<file path="src/rtl/ripple_count_capture_pkg.sv">
// Shared types and constants for the ripple counter capture block.
// State encoding, default sizing and the counter-width helper live here.
package ripple_cap_pkg;

   localparam int         DEF_WIDTH         = 4;
   localparam int         DEF_STABLE_CYCLES = 3;
   localparam int         DEF_TIMEOUT       = 15;
   localparam logic [3:0] DEF_TC_VALUE      = 4'hF;

   typedef enum logic [1:0] {
      ST_IDLE   = 2'd0,
      ST_SETTLE = 2'd1,
      ST_HOLD   = 2'd2
   } state_t;

   // Bits needed to hold 0..max_val inclusive.
   function automatic int cnt_w(input int max_val);
      return (max_val < 2) ? 1 : $clog2(max_val + 1);
   endfunction

endpackage

</file>
<file path="src/rtl/ripple_count_capture_if.sv">
// Handshake bundle between the ripple counter, the capture block and its consumer.
// count_delta and its modport entries exist only with RIPPLE_CAP_DELTA_EN.
interface ripple_count_capture_if #(parameter int WIDTH = 4);

   logic [WIDTH-1:0] ripple_q;
   logic             sample_req;
   logic             out_ready;
   logic [WIDTH-1:0] count_out;
   logic             count_valid;
   logic             count_tc;
   logic             timeout_err;
   logic             busy;
`ifdef RIPPLE_CAP_DELTA_EN
   logic [WIDTH-1:0] count_delta;

   modport slave (
      input  ripple_q, sample_req, out_ready,
      output count_out, count_valid, count_tc, timeout_err, busy, count_delta
   );

   modport master (
      output ripple_q, sample_req, out_ready,
      input  count_out, count_valid, count_tc, timeout_err, busy, count_delta
   );
`else
   modport slave (
      input  ripple_q, sample_req, out_ready,
      output count_out, count_valid, count_tc, timeout_err, busy
   );

   modport master (
      output ripple_q, sample_req, out_ready,
      input  count_out, count_valid, count_tc, timeout_err, busy
   );
`endif

endinterface

</file>
<file path="src/rtl/ripple_count_capture_sync_2ff.sv">
// Single-bit two-flop synchroniser with asynchronous active-high reset.
module sync_2ff (
   input  logic clk,
   input  logic reset,
   input  logic d,
   output logic q
);

   logic meta;

   always_ff @(posedge clk or posedge reset) begin
      if (reset) begin
         meta <= 1'b0;
         q    <= 1'b0;
      end else begin
         meta <= d;
         q    <= meta;
      end
   end

endmodule

</file>
<file path="src/rtl/ripple_count_capture.sv">
// Captures one settled sample of an asynchronous ripple counter per request.
// Optional feature: RIPPLE_CAP_DELTA_EN adds count_delta against the previous handshake.
module ripple_count_capture
   import ripple_cap_pkg::*;
#(
   parameter int               WIDTH         = DEF_WIDTH,
   parameter int               STABLE_CYCLES = DEF_STABLE_CYCLES,
   parameter int               TIMEOUT       = DEF_TIMEOUT,
   parameter logic [WIDTH-1:0] TC_VALUE      = WIDTH'(DEF_TC_VALUE)
) (
   input  logic                   clk,
   input  logic                   reset,
   ripple_count_capture_if.slave  bus
);

   localparam int CW = cnt_w(TIMEOUT);

   state_t           state_q, state_d;
   logic [WIDTH-1:0] sync_q, sync_prev;
   logic [CW-1:0]    stable_q, stable_d, stable_inc;
   logic [CW-1:0]    wait_q, wait_d, wait_inc;
   logic             cap, cap_tmo, hs;
   logic [WIDTH-1:0] cnt_q;
   logic             tc_q, tmo_q, vld_q;

   for (genvar g = 0; g < WIDTH; g++) begin : g_sync
      sync_2ff u_sync (
         .clk   (clk),
         .reset (reset),
         .d     (bus.ripple_q[g]),
         .q     (sync_q[g])
      );
   end

   always_ff @(posedge clk or posedge reset) begin
      if (reset) sync_prev <= '0;
      else       sync_prev <= sync_q;
   end

   always_ff @(posedge clk or posedge reset) begin
      if (reset) begin
         state_q  <= ST_IDLE;
         stable_q <= '0;
         wait_q   <= '0;
      end else begin
         state_q  <= state_d;
         stable_q <= stable_d;
         wait_q   <= wait_d;
      end
   end

   // Stable capture is tested first so it wins when both limits land on one edge.
   always_comb begin
      state_d    = state_q;
      stable_d   = stable_q;
      wait_d     = wait_q;
      cap        = 1'b0;
      cap_tmo    = 1'b0;
      hs         = 1'b0;
      stable_inc = (sync_q == sync_prev) ? stable_q + CW'(1) : '0;
      wait_inc   = wait_q + CW'(1);
      case (state_q)
         ST_IDLE: begin
            if (bus.sample_req) begin
               state_d  = ST_SETTLE;
               stable_d = '0;
               wait_d   = '0;
            end
         end
         ST_SETTLE: begin
            stable_d = stable_inc;
            wait_d   = wait_inc;
            if (stable_inc == CW'(STABLE_CYCLES)) begin
               cap     = 1'b1;
               state_d = ST_HOLD;
            end else if (wait_inc == CW'(TIMEOUT)) begin
               cap     = 1'b1;
               cap_tmo = 1'b1;
               state_d = ST_HOLD;
            end
         end
         ST_HOLD: begin
            if (bus.out_ready) begin
               hs      = 1'b1;
               state_d = ST_IDLE;
            end
         end
         default: state_d = ST_IDLE;
      endcase
   end

   always_ff @(posedge clk or posedge reset) begin
      if (reset) begin
         cnt_q <= '0;
         tc_q  <= 1'b0;
         tmo_q <= 1'b0;
         vld_q <= 1'b0;
      end else if (cap) begin
         cnt_q <= sync_q;
         tc_q  <= (sync_q == TC_VALUE);
         tmo_q <= cap_tmo;
         vld_q <= 1'b1;
      end else if (hs) begin
         vld_q <= 1'b0;
      end
   end

   assign bus.count_out   = cnt_q;
   assign bus.count_valid = vld_q;
   assign bus.count_tc    = vld_q & tc_q;
   assign bus.timeout_err = vld_q & tmo_q;
   assign bus.busy        = (state_q != ST_IDLE);

`ifdef RIPPLE_CAP_DELTA_EN
   logic [WIDTH-1:0] last_cap;

   always_ff @(posedge clk or posedge reset) begin
      if (reset)   last_cap <= '0;
      else if (hs) last_cap <= cnt_q;
   end

   // Unsigned modulo-2^WIDTH difference; wraps naturally in WIDTH bits.
   assign bus.count_delta = vld_q ? (cnt_q - last_cap) : '0;
`endif

endmodule

</file>
<file path="src/flat_wrapper.sv">
// flat-port wrapper written by rule: the top's interface ports become plain ports
module ripple_count_capture_flat import ripple_cap_pkg::*;
#(
   parameter int               WIDTH         = DEF_WIDTH,
   parameter int               STABLE_CYCLES = DEF_STABLE_CYCLES,
   parameter int               TIMEOUT       = DEF_TIMEOUT,
   parameter logic [WIDTH-1:0] TC_VALUE      = WIDTH'(DEF_TC_VALUE)
)
  (clk, reset, bus_ripple_q, bus_sample_req, bus_out_ready, bus_count_out, bus_count_valid, bus_count_tc, bus_timeout_err, bus_busy);
  ripple_count_capture_if #(.WIDTH(WIDTH)) bus_i ();
  input  logic clk;
  input  logic reset;
  input wire logic [$bits(bus_i.ripple_q)-1:0] bus_ripple_q;
  input wire logic [$bits(bus_i.sample_req)-1:0] bus_sample_req;
  input wire logic [$bits(bus_i.out_ready)-1:0] bus_out_ready;
  output wire logic [$bits(bus_i.count_out)-1:0] bus_count_out;
  output wire logic [$bits(bus_i.count_valid)-1:0] bus_count_valid;
  output wire logic [$bits(bus_i.count_tc)-1:0] bus_count_tc;
  output wire logic [$bits(bus_i.timeout_err)-1:0] bus_timeout_err;
  output wire logic [$bits(bus_i.busy)-1:0] bus_busy;
  assign bus_i.ripple_q = bus_ripple_q;
  assign bus_i.sample_req = bus_sample_req;
  assign bus_i.out_ready = bus_out_ready;
  assign bus_count_out = bus_i.count_out;
  assign bus_count_valid = bus_i.count_valid;
  assign bus_count_tc = bus_i.count_tc;
  assign bus_timeout_err = bus_i.timeout_err;
  assign bus_busy = bus_i.busy;
  ripple_count_capture #(.WIDTH(WIDTH), .STABLE_CYCLES(STABLE_CYCLES), .TIMEOUT(TIMEOUT), .TC_VALUE(TC_VALUE)) u_core (.clk(clk), .reset(reset), .bus(bus_i));
endmodule
</file>
<file path="config.mk">
export PLATFORM = ihp-sg13g2
export DESIGN_NAME = ripple_count_capture_flat
export DESIGN_NICKNAME = d
export VERILOG_FILES = /design/src/rtl/ripple_count_capture_pkg.sv /design/src/rtl/ripple_count_capture_if.sv /design/src/rtl/ripple_count_capture_sync_2ff.sv /design/src/rtl/ripple_count_capture.sv /design/src/flat_wrapper.sv
export SDC_FILE = /design/constraint.sdc
export NUM_CORES = 1
export LEC_CHECK = 0
export BUFFER_PORTS_ARGS = -buffer_cell sg13g2_buf_4
export CORE_MARGIN = 22
export CORE_UTILIZATION = 35
export DETAILED_ROUTE_END_ITERATION = 10
export GPL_TIMING_DRIVEN = 0
export PLACE_DENSITY = 0.55
export SYNTH_ARGS = -nofsm -noshare
export SYNTH_HDL_FRONTEND = slang
export SYNTH_SLANG_ARGS = --single-unit
</file>
<file path="constraint.sdc">
create_clock -name clk -period 2.2 [get_ports clk]
set_input_delay 0.44 -clock clk [delete_from_list [all_inputs] [get_ports clk]]
set_output_delay 0.44 -clock clk [all_outputs]
set_load 0.01 [all_outputs]
</file>
[Word-level counts from Yosys, hierarchy flattened]
Cells that the tools add are included.
Widths: inputs -> output; s select.
Operators by class
  reduce and logical (&&, ||, !) cells: 6
  order comparisons: 0
  div/mod/pow operators: 0
  multipliers: 0
  eq/ne operators: 9
  add/sub/neg operators: 2
  multiplexer cells: 18
  bitwise gates (word level): 2
  shift operators: 0
Operator list (number)
  $pmux 4 s2: 2
  $mux 1: 9
  $add 4x1->4 const B: 2
  $eq 4x4->1 const B: 2
  $mux 2: 4
  $mux 4: 2
  $pmux 2 s3: 1
  $reduce_bool 2->1: 3
  $eq 4x2->1 const B: 1
  $eq 4x4->1: 1
  $ne 2x2->1 const B: 2
  $ne 3x1->1 const B: 1
  $reduce_and 3->1: 1
  $and 1x1->1: 2
  $eq 2x1->1 const B: 1
  $eq 2x2->1 const B: 1
  $logic_not 2->1: 1
  $reduce_and 2->1: 1
Word-level totals
  output and inout bits: 8
  bits in latches: 0
  RAM bits: 0
  input port bits: 8
  bits in registers: 29
  ROM bits: 0
  memories kept: 0

[Depth between registers and ports, before layout]
  word-level depth: 6
  mapped depth: 5
  depth with buffers taken out: 4

[By module]
Synthesis repeated with hierarchy kept, for this count alone.
Second synthesis, totals
  cell total of the unflattened synthesis: 140
  area total of the unflattened synthesis: 2521.8 µm²
By module, submodules not included
  ripple_count_capture: instances 1, area an instance 2100.8 µm², cells each 128
  sync_2ff: instances 4, area an instance 105.2 µm², cells each 3

[Least setup slack after synthesis]
Ideal clock, no wire load.
  kind: in2reg
  start: input port bus_sample_req
  end: register u_core.wait_q[2]
  data arrival time: 0.762 ns
  cell stages on the path: 4
  required time: 2.072 ns
  path buffers: 1
  slack: 1.310 ns
  cells stage by stage: o21ai_1 > buf_1 > o21ai_1 > o21ai_1
On the way
  word-level cells in the longest chain between the ends: 2
Ends and longest elaborated chain
  start, declared: RTL line flat_wrapper.sv:14  | input wire logic [$bits(bus_i.sample_req)-1:0] bus_sample_req;
  $ne 2x2->1 (no source line)
  $reduce_and 2->1 (no source line)
  end signal, assigned: RTL line ripple_count_capture.sv:48  | wait_q <= wait_d;
  end, declared: RTL line ripple_count_capture.sv:21  | logic [CW-1:0] wait_q, wait_d, wait_inc;
Every way passes these cells.
A chain may end at the register's enable or synchronous reset.

[Worst setup path after layout]
  start: register u_core.state_q[0]
  end: register u_core.cnt_q[0], in the netlist u_core.bus.count_out[0]
On the way
  word-level cells in the longest chain between the ends: 2
Ends and longest elaborated chain
  start, declared: RTL line ripple_count_capture.sv:18  | state_t state_q, state_d;
  start signal, assigned: RTL line ripple_count_capture.sv:46  | state_q <= state_d;
  $eq 2x1->1: RTL line ripple_count_capture.sv:62  | case (state_q)
  $mux 1: RTL line ripple_count_capture.sv:62
  end signal, assigned: RTL line ripple_count_capture.sv:99  | cnt_q <= sync_q;
  end, declared: RTL line ripple_count_capture.sv:23  | logic [WIDTH-1:0] cnt_q;
Every way passes these cells.

==> results by group <==
Critical path
  – Critical path class: register to register
  – Setup crit end kind: register
  – Crit path required time: 2.29 ns
  – Worst reg-to-reg setup slack: 1.02 ns
  – R2r startpoint: u_core.state_q[0]
  – CP Launch Type: register
  – Reg2Reg Depth: 6
  – Worst Path Arrival: 1.28 ns
  – Reg-to-reg endpoint: u_core.bus.count_out[0]
  – CP max FO: 8

Synthesis
  – Mux cell area share after synthesis: 0.726%
  – Yosys top cell area share: 56.8%
  – Synth cell types: 30
  – Mapped Area: 2500 µm²
  – Post-synth top area cell: dfrbpq_1
  – Primary FF master, synth: dfrbpq_1
  – Register area share after synthesis: 56.8%
  – Fraction of the mapped netlist area in simple logic gates: 23.4%
  – Syn_nets: 143
  – Synth Area per Inst: between 15 and 20 µm²
  – Largest family of logic cells by synthesized area: simple AND/OR/NAND/NOR gates
  – Synth top area cells: dfrbpq_1 (57%), o21ai_1 (4.4%), nand2_1 (3.8%), nand3_1 (3.6%), nand3b_1 (3.6%)
  – Synthesized flop and latch total: 29
  – Compound-Gate Fraction of Synth Area: 11.4%
  – Post-Synthesis Cells: around 140
  – Xor and xnor fraction of the mapped netlist area: under 10%
  – Ys Warns: 1

Min path
  – Worst Hold Path Cells: 0
  – Worst Hold Class: register to register
  – HP Start: u_core.g_sync[0].u_sync.meta
  – Hold Path End: u_core.g_sync[0].u_sync.q

Final layout
  – Non-Filler Instances: 170
  – Ratio of cells with drive above 1 in the final layout: 20.0%
  – Final net count: between 150 and 200
  – Antenna cells: 0
  – Fill cells: 424
  – Area growth syn-to-layout: 16.9%

Power and ir drop
  – PnR Total Power: 1.40 mW
  – Sw Share: 23.1%
  – Leakage Power: 272 nW
  – Power per cell area: about 480 nW/µm²
  – Power share of the combinational group: 20.6%
  – Cell Int Power: 1.07 mW
  – Clock Power Share: 19.9%
  – Reg power frac: 59.5%
  – VDD IR-drop max: 3.20 mV
  – Sw Pwr: 322 µW

STA
  – Setup Skew: 0.00539 ns
  – Setup TNS: 0 ns
  – Worst setup margin: 1.02 ns
  – Slew @ Worst Pin: between 0.2 and 0.3 ns
  – FMAX: 845 MHz
  – RSZ-0062 raised after global routing: no
  – Max-fanout violation count: 0
  – Worst rel slew slack: 89.6%
  – Tcrit/Tclk final: 53.8%
  – Max-slew violations: 0
  – Final Hold Fails: 0
  – Tmin final: between 1 and 1.5 ns
  – Setup Viol. Count Final: 0

CTS
  – Root Buffer: buf_4
  – Post-CTS resize count: 0
  – Number of buffers created by CTS: 9
  – H-tree levels: 3
  – Reg clk slew, reported paths: 0.04 ns
  – Clock Latency Late Sink: 0.22 ns
  – Post-CTS Hold Buffers: 0
  – CTS Sinks: 29
  – Clock Tree Buf Depth: 2
  – Setup bufs post-CTS: 0
  – CTS tree: built

Floorplanning
  – Top Ports: 16
  – Core ar.: 6990 µm²
  – Vert. Die Dim: between 100 and 150 µm
  – TAP cells: 0
  – Initial Util: 35.8%
  – Num rows: 22
  – Full die area: 16500 µm²
  – Die W: 129 µm

GRT
  – GRT Resource Usage Total: 4.01%
  – Residual overflow from global routing: 0
  – First-pass GRT wire length: just under 7000 µm
  – Largest net degree at the start of global routing: 9
  – Vias in the first global route: 1145
  – Initial antenna violation count: 0

Status
  – Status: complete, no violations

Placement
  – PortBufs: 15
  – Pre-CTS setup slack: between 0.8 and 0.9 ns
  – Placer congestion estimate: roughly 0.5
  – Placed Cells: 158
  – Final HPWL DP: 3180 µm

Drt
  – Final ANT Viol Nets: 0
  – Drt pass-1 iters: 4
  – Via density: 6.42
  – Routed wl Metal3: around 2000 µm
  – DRT iter0 DRCs: 33
  – Metal2 WL: ~2200 µm
  – Wire per inst: 25.2 µm
  – Routed WL: 4280 µm
  – Total number of vias: about 1100
  – Drt drc: 0
  – Routed wl Metal4: approximately 76 µm

Flow run
  – Max-cap violation count: 0
## sequential cells by signal, indices dropped and copies added, names as in the netlist
signal,count
u_core.tc_q,1
u_core.wait_q,4
u_core.g_sync.u_sync.meta,4
u_core.stable_q,4
u_core.sync_prev,4
u_core.bus.count_valid,1
u_core.tmo_q,1
u_core.state_q,2
u_core.bus.count_out,4
u_core.g_sync.u_sync.q,4
## worst max path at each step
stage                                  from                           end  slack (ns)  cells after the start
final                     u_core.state_q[0]       u_core.bus.count_out[0]        1.02                      6
after global routing      u_core.state_q[0]       u_core.bus.count_out[3]        0.92                      6
after CTS                 u_core.state_q[0]       u_core.bus.count_out[0]        1.01                      6
after detailed placement              reset  u_core.g_sync[2].u_sync.meta        0.85                      5
after global placement                reset            u_core.stable_q[0]        0.79                      2
after floorplan                       reset       u_core.bus.count_out[0]        1.05                      1
## area by class of cell
cell class	count	area (µm²)	area share [%]
repair buffers	23	276	9.44
clock buffers	9	131	4.47
plain buffers	6	92.5	3.17
flip-flops and latches	29	1420	48.6
multi-input cells	95	960	32.8
inverters	5	27.2	0.931
clock inverters	3	16.3	0.559
## cell usage in the layout (no fill, tap or decap)
cell type and count:
dfrbpq_1 29, buf_4 26, nand2_1 13, o21ai_1 12, nand3_1 10, buf_1 9, inv_1 8, and2_1 8
nand3b_1 7, a22oi_1 7, nand4_1 6, a21oi_1 5, nand2b_1 4, xnor2_1 4, buf_8 2, nor2_2 2
nor2b_1 2, a21o_1 2, nor2_1 2, nor4_1 2, and4_1 1, or2_1 1, a21oi_2 1, or3_1 1
buf_2 1, nor2b_2 1, a221oi_1 1, nand2_2 1, mux2_1 1, xor2_1 1
## per-layer routing
layer	GRT usage [%]	vias to the layer above	share of wire, %
Metal5	0	-	0
Metal4	0	0	1.8
Metal3	6.40	15	46
Metal2	10.1	507	52
Metal1	-	570	-
## stage by stage
step	hold WS (ns)	utilization (%)	cell area, µm²
floorplan	0.184	-	2500
global placement	0.185	38.9	2720
detailed placement	0.184	39.7	2780
CTS	0.194	41.8	2920
global route	0.199	41.8	2920
finish	0.193	41.8	2920
## cells in the mapped netlist (all sizes together) (5+ instances only)
library cell and count:
dfrbpq 29, nand2 14, o21ai 12, nand3 10, and2 8, a22oi 7
nand3b 7, a21oi 6, buf 6, nand4 6, inv 5
## critical path: stages (launching register included)
cell      delay [ns]
dfrbpq_1        0.24
nor2b_1         0.18
buf_4           0.14
buf_1           0.19
and2_1          0.15
nand3_1         0.09
nand4_1         0.06
## cells by family (layout without fill, tap and decap cells)
logic type                after synthesis  in the layout
and+or+nand+nor                        61             61
DFF                                    29             29
AOI/OAI and AO/OA                      28             28
buffers and inverters                  11             46
xor gates and xnor gates                5              5
muxes                                   1              1
## power groups by stage
stage          registers, mW  logic (mW)  clock network, mW
2_1_floorplan          0.825       0.192                  0
3_3_place_gp           0.836       0.273                  0
3_5_place_dp           0.837       0.287                  0
4_1_cts                0.831       0.290              0.287
5_1_grt                0.838       0.315              0.315
6_report               0.831       0.287              0.278
No activity file was read; power rests on OpenSTA's default activity.
